<file path="config.mk">
export PLATFORM = asap7
export DESIGN_NAME = urv_imem_line_responder_flat
export DESIGN_NICKNAME = d
export VERILOG_FILES = /design/src/rtl/urv_imem_line_responder_pkg.sv /design/src/rtl/urv_imem_line_responder_if.sv /design/src/rtl/urv_imem_line_responder_line_buf.sv /design/src/rtl/urv_imem_line_responder.sv /design/src/flat_wrapper.sv
export SDC_FILE = /design/constraint.sdc
export NUM_CORES = 1
export LEC_CHECK = 0
export ABC_AREA = 1
export BUFFER_PORTS_ARGS = -buffer_cell BUFx2_ASAP7_75t_R
export CORE_MARGIN = 3
export CORE_UTILIZATION = 65
export CORNER = TC
export CTS_BUF_LIST = BUFx2_ASAP7_75t_R
export DETAILED_ROUTE_END_ITERATION = 7
export PLACE_DENSITY_LB_ADDON = 0.25
export SYNTH_ARGS = -nofsm -noshare
export SYNTH_HDL_FRONTEND = slang
export SYNTH_SLANG_ARGS = --single-unit
export TNS_END_PERCENT = 100
</file>
<file path="constraint.sdc">
# times in ps, capacitances in fF
create_clock -name clk_i -period 720 [get_ports clk_i]
set_clock_uncertainty 10 [all_clocks]
set_input_delay 144 -clock clk_i [delete_from_list [all_inputs] [get_ports clk_i]]
set_output_delay 144 -clock clk_i [all_outputs]
set_load 10 [all_outputs]
</file>
<file path="src/rtl/urv_imem_line_responder_pkg.sv">
// Shared types and field-width helpers for the uRV instruction line responder.
package urv_imem_line_responder_pkg;

    typedef enum logic {
        StIdle = 1'b0,
        StFill = 1'b1
    } imem_state_e;

    function automatic int unsigned word_bits(input int unsigned line_words);
        return $clog2(line_words);
    endfunction

    // Tag covers everything above the word index and the ignored byte offset.
    function automatic int unsigned tag_bits(input int unsigned addr_width,
                                             input int unsigned line_words);
        return addr_width - 2 - $clog2(line_words);
    endfunction

endpackage

</file>
<file path="src/rtl/urv_imem_line_responder_if.sv">
// Fetch-side and Wishbone-side signals of the instruction line responder.
interface urv_imem_line_responder_if #(
    parameter int unsigned ADDR_WIDTH = 32
);
    logic [ADDR_WIDTH-1:0] im_addr_i;
    logic [31:0]           im_data_o;
    logic                  im_valid_o;
    logic                  inv_i;
    logic                  wb_cyc_o;
    logic                  wb_stb_o;
    logic [ADDR_WIDTH-1:0] wb_adr_o;
    logic                  wb_stall_i;
    logic                  wb_ack_i;
    logic [31:0]           wb_dat_i;

    modport slave (
        input  im_addr_i, inv_i, wb_stall_i, wb_ack_i, wb_dat_i,
        output im_data_o, im_valid_o, wb_cyc_o, wb_stb_o, wb_adr_o
    );

    modport master (
        output im_addr_i, inv_i, wb_stall_i, wb_ack_i, wb_dat_i,
        input  im_data_o, im_valid_o, wb_cyc_o, wb_stb_o, wb_adr_o
    );
endinterface

</file>
<file path="src/rtl/urv_imem_line_responder_line_buf.sv">
// Single instruction line: word storage, tag, valid flag and combinational hit compare.
module urv_imem_line_responder_line_buf #(
    parameter int unsigned LINE_WORDS = 4,
    parameter int unsigned WORD_BITS  = 2,
    parameter int unsigned TAG_BITS   = 28
) (
    input  logic                 clk_i,
    input  logic                 rst_i,
    input  logic [TAG_BITS-1:0]  lookup_tag,
    input  logic [WORD_BITS-1:0] rd_idx,
    output logic                 hit,
    output logic [31:0]          rd_data,
    input  logic                 wr_en,
    input  logic [WORD_BITS-1:0] wr_idx,
    input  logic [31:0]          wr_data,
    input  logic                 clr,
    input  logic                 commit,
    input  logic [TAG_BITS-1:0]  commit_tag,
    input  logic                 commit_valid
);
    logic [31:0]         words_q [LINE_WORDS];
    logic [TAG_BITS-1:0] tag_q;
    logic                valid_q;

    always_ff @(posedge clk_i) begin
        if (wr_en && !rst_i) begin
            words_q[wr_idx] <= wr_data;
        end
    end

    always_ff @(posedge clk_i) begin
        if (rst_i) begin
            tag_q   <= '0;
            valid_q <= 1'b0;
        end else if (commit) begin
            tag_q   <= commit_tag;
            valid_q <= commit_valid;
        end else if (clr) begin
            valid_q <= 1'b0;
        end
    end

    assign hit     = valid_q && (tag_q == lookup_tag);
    assign rd_data = words_q[rd_idx];

endmodule

</file>
<file path="src/rtl/urv_imem_line_responder.sv">
// Responder end of the uRV instruction-fetch port: serves hits from one line buffer and
// refills it over a pipelined Wishbone read-only master on a miss.
module urv_imem_line_responder
    import urv_imem_line_responder_pkg::*;
#(
    parameter int unsigned LINE_WORDS = 4,
    parameter int unsigned ADDR_WIDTH = 32
) (
    input logic clk_i,
    input logic rst_i,
    urv_imem_line_responder_if.slave bus
);
    localparam int unsigned WordBits = word_bits(LINE_WORDS);
    localparam int unsigned TagBits  = tag_bits(ADDR_WIDTH, LINE_WORDS);
    localparam logic [WordBits-1:0] LastWord = WordBits'(LINE_WORDS - 1);

    imem_state_e state_q, state_d;

    logic [TagBits-1:0]    addr_tag, miss_tag_q;
    logic [WordBits-1:0]   addr_word, issue_cnt_q, ack_cnt_q;
    logic [ADDR_WIDTH-1:0] adr_q;
    logic [31:0]           im_data_q, line_rd_data;
    logic                  im_valid_q, cyc_q, stb_q, inv_seen_q;
    logic                  tag_hit, hit, start_fill, accept, ack, fill_done;
    logic                  unused_addr_bits;

    assign addr_tag         = bus.im_addr_i[ADDR_WIDTH-1 -: TagBits];
    assign addr_word        = bus.im_addr_i[2 +: WordBits];
    assign unused_addr_bits = ^bus.im_addr_i[1:0];

    urv_imem_line_responder_line_buf #(
        .LINE_WORDS(LINE_WORDS),
        .WORD_BITS (WordBits),
        .TAG_BITS  (TagBits)
    ) u_line_buf (
        .clk_i       (clk_i),
        .rst_i       (rst_i),
        .lookup_tag  (addr_tag),
        .rd_idx      (addr_word),
        .hit         (tag_hit),
        .rd_data     (line_rd_data),
        .wr_en       (ack),
        .wr_idx      (ack_cnt_q),
        .wr_data     (bus.wb_dat_i),
        .clr         (start_fill),
        .commit      (fill_done),
        .commit_tag  (miss_tag_q),
        .commit_valid(!(inv_seen_q || bus.inv_i))
    );

    always_ff @(posedge clk_i) begin
        if (rst_i) begin
            state_q <= StIdle;
        end else begin
            state_q <= state_d;
        end
    end

    always_comb begin
        state_d = state_q;
        unique case (state_q)
            StIdle: if (start_fill) state_d = StFill;
            StFill: if (fill_done) state_d = StIdle;
        endcase
    end

    // An invalidate in the lookup cycle forces a miss even on a tag match.
    always_comb begin
        hit        = 1'b0;
        start_fill = 1'b0;
        accept     = 1'b0;
        ack        = 1'b0;
        unique case (state_q)
            StIdle: begin
                hit        = tag_hit && !bus.inv_i;
                start_fill = !hit;
            end
            StFill: begin
                accept = stb_q && !bus.wb_stall_i;
                ack    = cyc_q && bus.wb_ack_i;
            end
        endcase
    end

    assign fill_done = ack && (ack_cnt_q == LastWord);

    always_ff @(posedge clk_i) begin
        if (rst_i) begin
            im_valid_q  <= 1'b0;
            im_data_q   <= '0;
            cyc_q       <= 1'b0;
            stb_q       <= 1'b0;
            adr_q       <= '0;
            miss_tag_q  <= '0;
            issue_cnt_q <= '0;
            ack_cnt_q   <= '0;
            inv_seen_q  <= 1'b0;
        end else begin
            im_valid_q <= hit;
            if (hit) begin
                im_data_q <= line_rd_data;
            end
            if (start_fill) begin
                miss_tag_q  <= addr_tag;
                cyc_q       <= 1'b1;
                stb_q       <= 1'b1;
                adr_q       <= {addr_tag, {(WordBits + 2){1'b0}}};
                issue_cnt_q <= '0;
                ack_cnt_q   <= '0;
                inv_seen_q  <= 1'b0;
            end else begin
                if (accept) begin
                    adr_q       <= adr_q + ADDR_WIDTH'(4);
                    issue_cnt_q <= issue_cnt_q + WordBits'(1);
                    if (issue_cnt_q == LastWord) begin
                        stb_q <= 1'b0;
                    end
                end
                if (ack) begin
                    ack_cnt_q <= ack_cnt_q + WordBits'(1);
                end
                if (state_q == StFill && bus.inv_i) begin
                    inv_seen_q <= 1'b1;
                end
                if (fill_done) begin
                    cyc_q <= 1'b0;
                end
            end
        end
    end

    assign bus.im_valid_o = im_valid_q;
    assign bus.im_data_o  = im_data_q;
    assign bus.wb_cyc_o   = cyc_q;
    assign bus.wb_stb_o   = stb_q;
    assign bus.wb_adr_o   = adr_q;

endmodule
</file>
<file path="src/flat_wrapper.sv">
// flat-port wrapper written by rule: the top's interface ports become plain ports
module urv_imem_line_responder_flat import urv_imem_line_responder_pkg::*;
#(
    parameter int unsigned LINE_WORDS = 4,
    parameter int unsigned ADDR_WIDTH = 32
)
  (clk_i, rst_i, bus_im_addr_i, bus_inv_i, bus_wb_stall_i, bus_wb_ack_i, bus_wb_dat_i, bus_im_data_o, bus_im_valid_o, bus_wb_cyc_o, bus_wb_stb_o, bus_wb_adr_o);
  urv_imem_line_responder_if #(.ADDR_WIDTH(ADDR_WIDTH)) bus_i ();
  input logic clk_i;
  input logic rst_i;
  input wire logic [$bits(bus_i.im_addr_i)-1:0] bus_im_addr_i;
  input wire logic [$bits(bus_i.inv_i)-1:0] bus_inv_i;
  input wire logic [$bits(bus_i.wb_stall_i)-1:0] bus_wb_stall_i;
  input wire logic [$bits(bus_i.wb_ack_i)-1:0] bus_wb_ack_i;
  input wire logic [$bits(bus_i.wb_dat_i)-1:0] bus_wb_dat_i;
  output wire logic [$bits(bus_i.im_data_o)-1:0] bus_im_data_o;
  output wire logic [$bits(bus_i.im_valid_o)-1:0] bus_im_valid_o;
  output wire logic [$bits(bus_i.wb_cyc_o)-1:0] bus_wb_cyc_o;
  output wire logic [$bits(bus_i.wb_stb_o)-1:0] bus_wb_stb_o;
  output wire logic [$bits(bus_i.wb_adr_o)-1:0] bus_wb_adr_o;
  assign bus_i.im_addr_i = bus_im_addr_i;
  assign bus_i.inv_i = bus_inv_i;
  assign bus_i.wb_stall_i = bus_wb_stall_i;
  assign bus_i.wb_ack_i = bus_wb_ack_i;
  assign bus_i.wb_dat_i = bus_wb_dat_i;
  assign bus_im_data_o = bus_i.im_data_o;
  assign bus_im_valid_o = bus_i.im_valid_o;
  assign bus_wb_cyc_o = bus_i.wb_cyc_o;
  assign bus_wb_stb_o = bus_i.wb_stb_o;
  assign bus_wb_adr_o = bus_i.wb_adr_o;
  urv_imem_line_responder #(.LINE_WORDS(LINE_WORDS), .ADDR_WIDTH(ADDR_WIDTH)) u_core (.clk_i(clk_i), .rst_i(rst_i), .bus(bus_i));
endmodule
</file>
<file path="asap7_excerpts/config.mk">
# Some lines of asap7/config.mk
# The design's config.mk overrides what is set with ?=.
export DONT_USE_CELLS          = *x1p*_ASAP7* *xp*_ASAP7*
export DONT_USE_CELLS          += SDF* ICG*
export MIN_ROUTING_LAYER       ?= M2
export MIN_CLK_ROUTING_LAYER   ?= M4
export MAX_ROUTING_LAYER       ?= M7
</file>
<file path="asap7_excerpts/tech.lef">
# Some lines of asap7/lef/asap7_tech_1x_201209.lef
LAYER M1
  TYPE ROUTING ;
  DIRECTION VERTICAL ;
  PITCH 0.036 ;
  WIDTH 0.018 ;
END M1
LAYER M2
  TYPE ROUTING ;
  DIRECTION HORIZONTAL ;
  WIDTH 0.018 ;
  PITCH 0.045 0.036 ;
END M2
LAYER M3
  TYPE ROUTING ;
  DIRECTION VERTICAL ;
  PITCH 0.036 ;
  WIDTH 0.018 ;
END M3
LAYER M4
  TYPE ROUTING ;
  DIRECTION HORIZONTAL ;
  PITCH 0.048 ;
  WIDTH 0.024 ;
END M4
LAYER M5
  TYPE ROUTING ;
  DIRECTION VERTICAL ;
  PITCH 0.048 ;
  WIDTH 0.024 ;
END M5
LAYER M6
  TYPE ROUTING ;
  DIRECTION HORIZONTAL ;
  PITCH 0.064 ;
  WIDTH 0.032 ;
END M6
LAYER M7
  TYPE ROUTING ;
  DIRECTION VERTICAL ;
  PITCH 0.064 ;
  WIDTH 0.032 ;
  TYPE ROUTING ;
  DIRECTION VERTICAL ;
END M7
# Some lines of asap7/lef/asap7sc7p5t_28_R_1x_220121a.lef
SITE asap7sc7p5t
  CLASS CORE ;
  SIZE 0.054 BY 0.270 ;
END asap7sc7p5t
</file>
<file path="asap7_excerpts/setRC.tcl">
# Some lines of asap7/setRC.tcl
# Resistance in kohm and capacitance in fF, per um of wire. Final timing uses extracted values instead.
set_layer_rc -layer M2 -resistance 4.62311E-02 -capacitance 1.84542E-01
set_layer_rc -layer M3 -resistance 3.63251E-02 -capacitance 1.53955E-01
set_layer_rc -layer M4 -resistance 2.03083E-02 -capacitance 1.89434E-01
set_layer_rc -layer M5 -resistance 1.93005E-02 -capacitance 1.71593E-01
set_layer_rc -layer M6 -resistance 1.18619E-02 -capacitance 1.76146E-01
set_layer_rc -layer M7 -resistance 1.25311E-02 -capacitance 1.47030E-01
set_wire_rc -signal -resistance 3.23151E-02 -capacitance 1.73323E-01
set_wire_rc -clock -resistance 5.13971E-02 -capacitance 1.44549E-01
</file>
<file path="asap7_excerpts/cells.lib">
/* An excerpt, not the whole library; the values are those that the flow read. Cells: for some kinds
   of gate, the type with the most total area after synthesis of run 1. It also covers part of the
   worst setup path after synthesis of run 1. Delay tables are given for some arcs of that path, cut
   to the rows and columns near its slews and loads. All files have the units and conditions of the
   first. Other cells, attributes and tables are omitted. */
/* asap7/lib/NLDM/asap7sc7p5t_AO_RVT_TT_nldm_211120.lib.gz */
library (asap7sc7p5t_AO_RVT_TT_nldm_211120) {
  delay_model : table_lookup;
  capacitive_load_unit (1,ff);
  leakage_power_unit : "1pW";
  time_unit : "1ps";
  voltage_unit : "1V";
  nom_temperature : 25;
  nom_voltage : 0.7;
  operating_conditions (PVT_0P7V_25C) {
    process : 1;
    temperature : 25;
    voltage : 0.7;
  }
  lu_table_template (delay_template_7x7_x1) {
    variable_1 : input_net_transition;
    variable_2 : total_output_net_capacitance;
  }
  cell (AO21x1_ASAP7_75t_R) {
    area : 0.08748;
    leakage_power () {
      value : 121.333;
    }
    pin (Y) {
      direction : output;
      function : "(A1 * A2) + (B)";
    }
    pin (A1) {
      direction : input;
      capacitance : 0.556025;
      rise_capacitance : 0.556025;
      fall_capacitance : 0.547479;
    }
    pin (A2) {
      direction : input;
      capacitance : 0.57002;
      rise_capacitance : 0.57002;
      fall_capacitance : 0.56961;
    }
    pin (B) {
      direction : input;
      capacitance : 0.570737;
      rise_capacitance : 0.56451;
      fall_capacitance : 0.570737;
    }
  }
  cell (AOI21x1_ASAP7_75t_R) {
    area : 0.11664;
    pin (Y) {
      direction : output;
      function : "(!A1 * !B) + (!A2 * !B)";
      timing () {
        related_pin : "A1";
        timing_sense : negative_unate;
        timing_type : combinational;
        cell_rise (delay_template_7x7_x1) {
          index_1 ("20, 40");
          index_2 ("0.36, 0.72");
          values ( \
            "11.3523, 13.1862", \
            "14.0244, 16.2676" \
          );
        }
      }
    }
    pin (A1) {
      direction : input;
      capacitance : 1.11252;
      rise_capacitance : 1.09883;
      fall_capacitance : 1.11252;
    }
    pin (A2) {
      direction : input;
      capacitance : 0.963289;
      rise_capacitance : 0.963289;
      fall_capacitance : 0.962465;
    }
    pin (B) {
      direction : input;
      capacitance : 1.13437;
      rise_capacitance : 1.13437;
      fall_capacitance : 1.1324;
    }
  }
}
/* asap7/lib/NLDM/asap7sc7p5t_INVBUF_RVT_TT_nldm_220122.lib.gz */
library (asap7sc7p5t_INVBUF_RVT_TT_nldm_211120) {
  lu_table_template (delay_template_7x7_x1) {
    variable_1 : input_net_transition;
    variable_2 : total_output_net_capacitance;
  }
  cell (BUFx3_ASAP7_75t_R) {
    area : 0.08748;
    pin (Y) {
      direction : output;
      function : "A";
      timing () {
        related_pin : "A";
        timing_sense : positive_unate;
        timing_type : combinational;
        cell_rise (delay_template_7x7_x1) {
          index_1 ("20, 40");
          index_2 ("2.88, 5.76, 11.52");
          values ( \
            "22.7706, 26.961, 34.7612", \
            "28.069, 32.3295, 40.228" \
          );
        }
      }
    }
    pin (A) {
      direction : input;
      capacitance : 0.62959;
      rise_capacitance : 0.62959;
      fall_capacitance : 0.629566;
    }
  }
}
/* asap7/lib/NLDM/asap7sc7p5t_SEQ_RVT_TT_nldm_220123.lib */
library (asap7sc7p5t_SEQ_RVT_TT_nldm_220123) {
  cell (DFFHQNx1_ASAP7_75t_R) {
    area : 0.2916;
    leakage_power () {
      value : 229.737;
    }
    pin (QN) {
      direction : output;
      function : "IQN";
    }
    pin (CLK) {
      direction : input;
      capacitance : 0.474736;
      rise_capacitance : 0.474467;
      fall_capacitance : 0.474736;
    }
    pin (D) {
      direction : input;
      capacitance : 0.558822;
      rise_capacitance : 0.558822;
      fall_capacitance : 0.555706;
    }
    ff (IQN,IQNN) {
      clocked_on : "CLK";
      next_state : "!D";
    }
  }
}
/* asap7/lib/NLDM/asap7sc7p5t_SIMPLE_RVT_TT_nldm_211120.lib.gz */
library (asap7sc7p5t_SIMPLE_RVT_TT_nldm_211120) {
  lu_table_template (delay_template_7x7_x1) {
    variable_1 : input_net_transition;
    variable_2 : total_output_net_capacitance;
  }
  cell (NAND2x1_ASAP7_75t_R) {
    area : 0.08748;
    leakage_power () {
      value : 91.2355;
    }
    pin (Y) {
      direction : output;
      function : "(!A) + (!B)";
    }
    pin (A) {
      direction : input;
      capacitance : 0.990183;
      rise_capacitance : 0.990183;
      fall_capacitance : 0.953971;
    }
    pin (B) {
      direction : input;
      capacitance : 0.990331;
      rise_capacitance : 0.988843;
      fall_capacitance : 0.990331;
    }
  }
  cell (NAND2x2_ASAP7_75t_R) {
    area : 0.1458;
    pin (Y) {
      direction : output;
      function : "(!A) + (!B)";
      timing () {
        related_pin : "A";
        timing_sense : negative_unate;
        timing_type : combinational;
        cell_rise (delay_template_7x7_x1) {
          index_1 ("5, 10, 20");
          index_2 ("1.44, 2.88, 5.76");
          values ( \
            "10.308, 13.3441, 19.0595", \
            "12.0015, 14.9962, 20.89", \
            "15.6461, 18.69, 24.5359" \
          );
        }
      }
    }
    pin (A) {
      direction : input;
      capacitance : 1.92205;
      rise_capacitance : 1.92205;
      fall_capacitance : 1.84754;
    }
    pin (B) {
      direction : input;
      capacitance : 2.03952;
      rise_capacitance : 2.03814;
      fall_capacitance : 2.03952;
    }
  }
  cell (NOR2x1_ASAP7_75t_R) {
    area : 0.08748;
    leakage_power () {
      value : 82.0628;
    }
    pin (Y) {
      direction : output;
      function : "(!A * !B)";
      timing () {
        related_pin : "A";
        timing_sense : negative_unate;
        timing_type : combinational;
        cell_fall (delay_template_7x7_x1) {
          index_1 ("10, 20, 40");
          index_2 ("0.72, 1.44, 2.88, 5.76");
          values ( \
            "10.4794, 12.9493, 17.715, 27.2421", \
            "13.661, 16.4268, 21.2972, 30.6636", \
            "18.1092, 21.9899, 28.065, 37.7846" \
          );
        }
      }
    }
    pin (A) {
      direction : input;
      capacitance : 1.00136;
      rise_capacitance : 0.963743;
      fall_capacitance : 1.00136;
    }
    pin (B) {
      direction : input;
      capacitance : 1.01718;
      rise_capacitance : 1.01718;
      fall_capacitance : 1.01471;
    }
  }
  cell (OR2x2_ASAP7_75t_R) {
    area : 0.08748;
    pin (Y) {
      direction : output;
      function : "(A) + (B)";
      timing () {
        related_pin : "B";
        timing_sense : positive_unate;
        timing_type : combinational;
        cell_fall (delay_template_7x7_x1) {
          index_1 ("10, 20");
          index_2 ("1.44, 2.88");
          values ( \
            "24.0987, 27.5225", \
            "27.3217, 30.7461" \
          );
        }
      }
    }
    pin (A) {
      direction : input;
      capacitance : 0.506717;
      rise_capacitance : 0.495458;
      fall_capacitance : 0.506717;
    }
    pin (B) {
      direction : input;
      capacitance : 0.520764;
      rise_capacitance : 0.520764;
      fall_capacitance : 0.519559;
    }
  }
}
</file>
=== Yosys cells after proc, flatten, opt, wreduce, memory -nomap -nowiden ===
Memory sizes are Yosys's and may differ from the RTL's. A register that Yosys moved wholly into a read port is not among the register bits.
Index checks and enable logic that the tools add are counted.

* Output and inout port bits: 67
* Memories: 1
* Bits in writable memories: 128
* Logic and storage cells: 56
* Register bits after elaboration: 98

* Equality and inequality tests: 3
* Reduce and logical (&&, ||, !) cells: 18
* Muxes and demuxes: 18
* Add/subtract/negate cells: 3
* Bitwise operators: 1

{| class="wikitable"
|+ Memories
! name !! words !! width !! read ports !! clocked after Yosys merged registers in !! write ports !! RTL line !! RTL
|-
| u_core.u_line_buf.words_q || 4 || 32 || 1 || 1 || 1 || urv_imem_line_responder_line_buf.sv:21 || <nowiki>logic [31:0] words_q [LINE_WORDS];</nowiki>
|}

{| class="wikitable"
|+ Operators by type and width
! operator !! count
|-
| 32-bit two-way mux || 2
|-
| 32-bit by 3-bit adder with 32-bit output (second input constant) || 1
|-
| 28-bit equality test || 1
|-
| 1-bit two-way mux || 15
|-
| 1-bit logical AND || 7
|-
| 2-bit nonzero test || 3
|-
| 1-bit zero test || 5
|-
| 2-bit by 1-bit adder with 2-bit output (second input constant) || 2
|-
| 2-bit equality test (second input constant) || 2
|-
| 1-bit case mux with 2 select lines || 1
|-
| 2-bit AND reduction || 1
|-
| 2-bit OR reduction || 1
|-
| 1-bit logical OR || 1
|-
| 1-bit inverter || 1
|}

=== Logic depth before layout (Yosys ltp) ===
Gate-level depths: netlist of run 1.

* Word-level depth: 7
* Mapped depth: 12
* Gate-level depth less buffers: 10

=== Cells and area by module ===
From an unflattened synthesis of run 1, not the netlist that was laid out.

* Cells, all modules: 1344
* Area total of the unflattened synthesis: 178.459 um^2

{| class="wikitable"
|+ By module, submodules not included
! module !! instances !! area each (um^2) !! cells an instance
|-
| urv_imem_line_responder_line_buf || 1 || 105.967 || 772
|-
| urv_imem_line_responder || 1 || 72.492 || 572
|}

=== Least setup slack after synthesis of run 1 ===
Ideal clock, no wire load.

* Kind: input port to flip-flop
* From: in bus_im_addr_i[19]
* To: reg u_core.im_data_q[10] (netlist: u_core.bus.im_data_o[10]), read port of u_core.u_line_buf.words_q
* Required time: 688.5 ps
* Path buffers: 2
* Setup time: 21.5 ps
* Path slack: 335.8 ps
* Cell stages on the path: 11
* Data arrival time: 352.7 ps
* Cell sequence: BUFx3 OR2x2 AND2x2 NAND2x2 NOR2x1 NAND2x1 NOR2x1 NAND2x2 BUFx3 OAI21x1 AOI21x1

* Word-level cells in the longest chain between the ends: 4

{| class="wikitable"
|+ RTL lines
! element !! RTL line !! RTL
|-
| start, declared || flat_wrapper.sv:11 || <nowiki>input wire logic [$bits(bus_i.im_addr_i)-1:0] bus_im_addr_i;</nowiki>
|-
| 28-bit equality test || urv_imem_line_responder_line_buf.sv:43 || <nowiki>assign hit = valid_q && (tag_q == lookup_tag);</nowiki>
|-
| 1-bit logical AND || urv_imem_line_responder_line_buf.sv:43 ||
|-
| 1-bit logical AND || urv_imem_line_responder.sv:75 || <nowiki>hit = tag_hit && !bus.inv_i;</nowiki>
|-
| 1-bit two-way mux || urv_imem_line_responder.sv:73 || <nowiki>unique case (state_q)</nowiki>
|-
| end, declared || urv_imem_line_responder.sv:22 || <nowiki>logic [31:0] im_data_q, line_rd_data;</nowiki>
|}

No other way between the ends.
A chain may end at the register's enable or synchronous reset.

=== Worst setup path after layout of run 1 ===
* From: reg u_core.state_q
* To: reg u_core.issue_cnt_q[1]

* Word-level cells in the longest chain between the ends: 2
* Elaborated cells on any way between the ends: 3

{| class="wikitable"
|+ RTL lines
! element !! RTL line !! RTL
|-
| start, declared || urv_imem_line_responder.sv:17 || <nowiki>imem_state_e state_q, state_d;</nowiki>
|-
| start signal, assigned || urv_imem_line_responder.sv:53 || <nowiki>state_q <= StIdle;</nowiki>
|-
| start signal, assigned || urv_imem_line_responder.sv:55 || <nowiki>state_q <= state_d;</nowiki>
|-
| 1-bit two-way mux || urv_imem_line_responder.sv:73 ||
|-
| 2-bit OR reduction (no source line) || - ||
|-
| end signal, assigned || urv_imem_line_responder.sv:114 || <nowiki>issue_cnt_q <= issue_cnt_q + WordBits'(1);</nowiki>
|-
| end, declared || urv_imem_line_responder.sv:20 || <nowiki>logic [WordBits-1:0] addr_word, issue_cnt_q, ack_cnt_q;</nowiki>
|}

Parallel ways exist; a longest one is shown, timed or not.

=== The excerpt's cells in the synthesized netlist of run 1 ===
{| class="wikitable"
|+ Instances and area
! library cell !! count !! area (um^2)
|-
| DFFHQNx1 || 256 || 74.650
|-
| AO21x1 || 261 || 22.832
|-
| NAND2x1 || 203 || 17.758
|-
| NOR2x1 || 199 || 17.409
|-
| AOI21x1 || 125 || 14.580
|-
| BUFx3 || 23 || 2.012
|-
| NAND2x2 || 8 || 1.166
|-
| OR2x2 || 10 || 0.875
|-
| other types (27) || 468 || 48.624
|-
| all cells || 1553 || 199.906
|}

=== Worst setup path after synthesis of run 1, arc by arc ===
Ideal clock, no wire load.

* Kind: input port to flip-flop
* Input arrival: 144.0 ps

{| class="wikitable"
|+ Arcs
! library cell !! timing arc !! transitions !! slew at the input (ps) !! fanout !! load capacitance (fF) !! cell delay (ps)
|-
| BUFx3 || A to Y || fall to fall || 0.0 || 6 || 5.75 || 20.9
|-
| OR2x2 || B to Y || fall to fall || 17.5 || 2 || 1.52 || 26.7
|-
| AND2x2 || B to Y || fall to fall || 12.3 || 1 || 1.85 || 22.4
|-
| NAND2x2 || A to Y || fall to rise || 11.4 || 2 || 2.28 || 14.3
|-
| NOR2x1 || A to Y || rise to fall || 17.3 || 1 || 0.99 || 13.8
|-
| NAND2x1 || B to Y || fall to rise || 14.1 || 1 || 0.96 || 12.5
|-
| NOR2x1 || A to Y || rise to fall || 16.3 || 1 || 1.85 || 16.5
|-
| NAND2x2 || A to Y || fall to rise || 19.2 || 5 || 3.79 || 20.2
|-
| BUFx3 || A to Y || rise to rise || 25.0 || 10 || 9.52 || 33.4
|-
| OAI21x1 || A2 to Y || rise to fall || 32.0 || 1 || 1.11 || 14.3
|-
| AOI21x1 || A1 to Y || fall to rise || 28.8 || 1 || 0.56 || 13.6
|}

* Data arrival time: 352.7 ps
* Required time: 688.5 ps
* Path slack: 335.8 ps

==> results of run 1 <==
where the power goes:
part / total, mW / switching (mW) / internal [mW]
Clock: 0.250 / 0.152 / 0.0982
Sequential: 0.471 / 0.0181 / 0.453
Combinational: 0.138 / 0.0804 / 0.0571
Total: 0.859 / 0.250 / 0.608
area by class of cell:
cell class                 count  area share
timing repair buffer         146      0.0525
clock inverter                 5     0.00188
multi-input combinational   1079       0.525
tap                          128      0.0178
sequential                   256       0.356
tie                            2    0.000418
clock buffer                  70      0.0244
inverter                     103      0.0219
worst min path at each step:
stage,start,to,slack [ps],cells past startpoint
after floorplan,u_core.miss_tag_q[0]$_SDFFE_PP0P_,u_core.miss_tag_q[0]$_SDFFE_PP0P_,40,1
after global placement,u_core.miss_tag_q[0]$_SDFFE_PP0P_,u_core.miss_tag_q[0]$_SDFFE_PP0P_,42,1
after detailed placement,u_core.miss_tag_q[1]$_SDFFE_PP0P_,u_core.miss_tag_q[1]$_SDFFE_PP0P_,42,1
after CTS,u_core.miss_tag_q[27]$_SDFFE_PP0P_,u_core.miss_tag_q[27]$_SDFFE_PP0P_,42,1
after global routing,u_core.miss_tag_q[1]$_SDFFE_PP0P_,u_core.miss_tag_q[1]$_SDFFE_PP0P_,43,1
final,u_core.miss_tag_q[22]$_SDFFE_PP0P_,u_core.miss_tag_q[22]$_SDFFE_PP0P_,42,1
cell usage after synthesis (20+ instances only):
| cell type | instances | area (um^2) |
|---|---|---|
| AO21x1 | 261 | 22.8 |
| DFFHQNx1 | 256 | 74.6 |
| NAND2x1 | 203 | 17.8 |
| NOR2x1 | 199 | 17.4 |
| AOI21x1 | 125 | 14.6 |
| INVx1 | 99 | 4.33 |
| NAND3x1 | 70 | 11.2 |
| BUFx2 | 69 | 5.03 |
| OAI21x1 | 48 | 5.60 |
| OA21x2 | 44 | 4.49 |
| OAI22x1 | 34 | 4.96 |
| BUFx3 | 23 | 2.01 |
| AND3x1 | 20 | 1.75 |
registers in the layout, summed over array words and instances (netlist names):
register                   flops
u_core.bus.wb_adr_o           30
u_core.ack_cnt_q               2
u_core.bus.im_valid_o          1
u_core.u_line_buf.valid_q      1
u_core.bus.wb_cyc_o            1
u_core.bus.im_data_o          32
u_core.u_line_buf.tag_q       28
u_core.state_q                 1
u_core.u_line_buf.words_q    128
u_core.issue_cnt_q             2
u_core.bus.wb_stb_o            1
u_core.miss_tag_q             28
u_core.inv_seen_q              1
metal layers:
layer,routed length (um),GRT usage,share of wire,vias up
M1,-,-,-,5287
M2,1470,0.187,0.35,7281
M3,2030,0.181,0.49,769
M4,467,0.0300,0.11,157
M5,208,0.0271,0.050,2
M6,0,0,0,0
M7,0,0,0,-
cell families after synthesis:
| group | after synthesis | synth area share |
|---|---|---|
| simple gates | 548 | 0.272 |
| compound gates | 515 | 0.264 |
| flops | 256 | 0.373 |
| buf+inv | 217 | 0.0765 |
| xor+xnor | 16 | 0.0131 |
| other cells | 1 | 0.000219 |
critical path: cells and delay by family, from the launching register on:
kind	cells	cell delay [ps]
flip-flops	1	76
AND/OR/NAND/NOR	2	64
AO/OA/AOI/OAI	1	84
buffers and inverters	3	137
layout by cell type, fill, tap and decap left out, types with 5 or more instances in the layout:
cell	n
AO21x1	261
DFFHQNx1	255
NAND2x1	203
BUFx2	200
NOR2x1	199
AOI21x1	125
INVx1	98
NAND3x1	70
OAI21x1	48
OA21x2	44
OAI22x1	34
AND3x1	20
AND2x2	13
BUFx3	13
OR2x2	10
XOR2x2	10
NAND2x2	8
INVx2	7
NOR2x2	6
NOR3x1	6
AND4x1	6
OR3x1	5
metrics by stage:
stage	worst slack, ps	hold slack (ps)	std cells
floorplan	336	40.5	1554
global placement	235	41.7	1714
detailed placement	236	42.0	1714
CTS	304	42.1	1789
global route	288	43.4	1789
finish	293	41.9	1789
==> results.yml, run 1 <==
status:
  status: "finished, final reports clean"
yosys:
  synth_cell_types: 35
  synth_area_per_cell_um2: 0.129
  async_flop_share: 0
  yosys_register_bits: 256
  ys.flop_type: "DFFHQNx1"
  ys_seq_area_frac: 0.373
  syn_area_um2: 200
  ys.warnings.count: 1
  postSynthCellCount: 1553
clocking:
  cts-resized-gates: 0
  htreeDepth: 2
  clockBufferDepth: 3
  clkTransAtPathRegs_ps: 25
  hold_buffers: 0
  cts-root-buf: "BUFx2"
  cts-buffers-inserted: 46
  clk_latency_ps: 100
  cts.sink_count: 256
  cts_setup_buffers: 0
  cts_tree: "built"
critical_path:
  crit_fanout: 35
  setup.worst_path.start: "u_core.state_q$_SDFF_PP0_"
  crit_slowest_cell: "AOI21x1"
  critPathCaptureType: "flip-flop"
  arrival_ps: 499
  start_kind: "flip-flop"
  critPathMaxStageDelay_ps: 84
  cp.required_ps: 792
  path_class: "reg -> reg"
  reg2reg_depth: 6
  endpoint: "u_core.issue_cnt_q[1]$_SDFFE_PP0P_"
  path_cells: "INVx2, BUFx3, AOI21x1, BUFx6f, NOR2x2, AND3x1"
  timing.reg2reg.setup_slack_ps: 293
  rr_endpoint: "u_core.issue_cnt_q[1]$_SDFFE_PP0P_"
  r2r-start: "u_core.state_q$_SDFF_PP0_"
layout:
  layout.nets: 1703
  final_area_um2: 209
  multi_input_area_um2: 110
  n_antenna_cell: 0
  drive_gt1_frac: 0.194
  register_area_um2: 74.7
  utilization: 0.693
  nFillCells: 1644
  area_growth_pct: 4.79
floorplan:
  std_cell_rows: 64
  core_um2: 302
  die-height_um: 23.5
  die_x_um: 23.5
  start_util: 0.661
  pin_count: 136
  die_area_um2: 554
sta:
  slew_violations: 0
  tns_ps: 0
  finalCriticalPeriod_ps: 427
  grt_setup_unrepaired: "false"
  hold_viol: 0
  fin_crit_sh: 0.593
  fmax_mhz: 2340
  tightest_slew_ps: 312
  slew-limit-headroom: 0.0242
  setup_viol: 0
global_routing:
  first_global_vias: 12300
  grt_util_all_layers: 0.0877
  grt_max_degree: 108
  grt_pass1_wl_mm: 6.46
  gr-total-overflow: 0
min_path:
  min_path_type: "reg -> reg"
pwr:
  p_per_area_nw_per_um2: 4100
  power_uw: 859
  max-vdd-ir-drop_mv: 1.15
  p_leak_nw: 172
routing:
  drtAntennaViolNets: 0
  dr.pass1.iters: 4
  viasPerCell: 7.54
  drc_errors: 0
  wl_per_cell_um: 2.33
  drt_iter0_markers: 181
  drt-total-wl_mm: 4.17
  num_vias: 13500
run:
  cap_violations: 0
place:
  portBuffers: 131
  placed_area_um2: 204
  dp_hpwl_mm: 2.89
  gp_congestion: 0.565
(Power assumes the default switching activity.)
==> run 2: changes to the inputs <==
CORE_UTILIZATION = 62   (was 65)
clock period = 430 ps   (was 720 ps; I/O delays follow)
==> results.yml, run 2 (synthesis results as in run 1) <==
sta:
  fin_crit_sh: 0.851
  slew-limit-headroom: 0.0594
  setup_viol: 0
  grt_setup_unrepaired: "false"
  tightest_slew_ps: 301
  hold_viol: 0
  finalCriticalPeriod_ps: 366
  tns_ps: 0
  fmax_mhz: 2730
  slew_violations: 0
  hold_ws_ps: 9.65
min_path:
  min_path_type: "in -> reg"
layout:
  largest_register: "u_core.u_line_buf.words_q"
  most-common-layout-cells: "BUFx2 (274), AO21x1 (261), DFFHQNx1 (255), NAND2x1 (203), NOR2x1 (199)"
  n_antenna_cell: 0
  area_growth_pct: 8.92
  largest_register_ffs: 128
  layout_commonest_cell: "BUFx2"
  final_cells: 1888
  layout.nets: 1791
  drive_gt1_frac: 0.239
critical_path:
  critPathCaptureType: "flip-flop"
  crit_fanout: 56
  arrival_ps: 443
  path_class: "reg -> reg"
  start_kind: "flip-flop"
  path_cells: "NAND2x2, AND2x2, NAND2x1, NOR2x1, NAND2x1, NOR2x1, AOI21x1, BUFx24, NOR2x2, AND3x1"
  crit_family: "simple AND/OR/NAND/NOR gates"
  cp.required_ps: 507
  crit_slowest_cell: "DFFHQNx1"
  crit_buf_inv: 1
  critPathMaxStageDelay_ps: 83
global_routing:
  grt_pass1_wl_mm: 6.57
  gr-total-overflow: 0
  grtUsagem2: 0.182
  use_m4: 0.0282
  m3_usage: 0.178
  grt_util_all_layers: 0.0856
  grt_max_degree: 113
  busiest_layer: "M2"
  first_global_vias: 12600
routing:
  drt_iter0_markers: 305
  wl_per_cell_um: 2.24
  drc_errors: 0
  drt-total-wl_mm: 4.23
  drtAntennaViolNets: 0
  dr.pass1.iters: 4
  viasPerCell: 7.36
  wl_m2_mm: 1.53
  num_vias: 13900
  m3_length_mm: 2.08
  route.m4.wl_um: 438
place:
  gp_congestion: 0.573
  portBuffers: 131
  placed_cells: 1726
  dp_hpwl_mm: 2.92
clocking:
  cts-resized-gates: 0
  hold_buffers: 44
  cts_setup_buffers: 0
  cts.sink_count: 256
  cts-buffers-inserted: 45
  clk_latency_ps: 107
  htreeDepth: 2
  cts_tree: "built"
  clockBufferDepth: 3
  cts-root-buf: "BUFx2"
  clkTransAtPathRegs_ps: 26
floorplan:
  die-height_um: 24.0
  std_cell_rows: 65
  start_util: 0.635
  die_area_um2: 574
  pin_count: 136
  die_x_um: 24.0
  core_um2: 315
pwr:
  max-vdd-ir-drop_mv: 2.35
  p_leak_nw: 181
  p_per_area_nw_per_um2: 6750
run:
  cap_violations: 0
status:
  status: "finished, final reports clean"
-- run 2: cell count changes in the layout (fill, tap and decap cells not counted), sizes merged --
cell	previous run	this run
CKINVDC	0	1
BUF	216	300
INV	108	120
-- run 2: per-layer routing --
metal / vias to the layer above / share of wire
M7: - / 0
M6: 0 / 0
M5: 0 / 0.044
M4: 157 / 0.10
M3: 740 / 0.49
M2: 7522 / 0.36
M1: 5471 / -
-- run 2: per-stage QoR --
step           area, um^2  utilization  total power [mW]  setup slack [ps]
2_1_floorplan         200            -              1.02              98.4
3_3_place_gp          206        0.654              1.05              49.2
3_5_place_dp          206        0.654              1.05              46.7
4_1_cts               215        0.684              1.47              69.5
5_1_grt               218        0.692              1.51              47.8
6_report              218        0.692              1.47              64.0
-- run 2: report_power, final --
| group | switching (mW) | leakage (nW) | internal [mW] |
|---|---|---|---|
| Combinational | 0.139 | 119 | 0.107 |
| Clock | 0.274 | 5.57 | 0.161 |
| Sequential | 0.0304 | 56.2 | 0.758 |
| Total | 0.444 | 181 | 1.03 |
-- run 2: worst paths after layout --
path | startpoint | cells past startpoint | endpoint | slack [ps]
worst min register to register | u_core.miss_tag_q[14]$_SDFFE_PP0P_ | 1 | u_core.miss_tag_q[14]$_SDFFE_PP0P_ | 43
worst max-delay path | u_core.u_line_buf.tag_q[18]$_SDFFE_PP0P_ | 10 | u_core.bus.wb_adr_o[2]$_SDFFE_PP0P_ | 64
worst max register to register | u_core.u_line_buf.tag_q[18]$_SDFFE_PP0P_ | 10 | u_core.bus.wb_adr_o[2]$_SDFFE_PP0P_ | 64
worst min-delay path | bus_im_addr_i[12] | 3 | u_core.miss_tag_q[8]$_SDFFE_PP0P_ | 10
-- run 2: final cells by class --
type	instances	area (um^2)
clock inverter	18	1.39
tap	130	3.79
inverter	103	4.58
multi-input combinational	1079	110
fill	1675	96.9
tie	2	0.0875
timing repair buffer	235	18.6
clock buffer	65	4.74
sequential	256	74.7
-- run 2: worst min-delay path, stage by stage --
cell     delay, ps
BUFx2           18
NAND2x1         21
OAI22x1         13
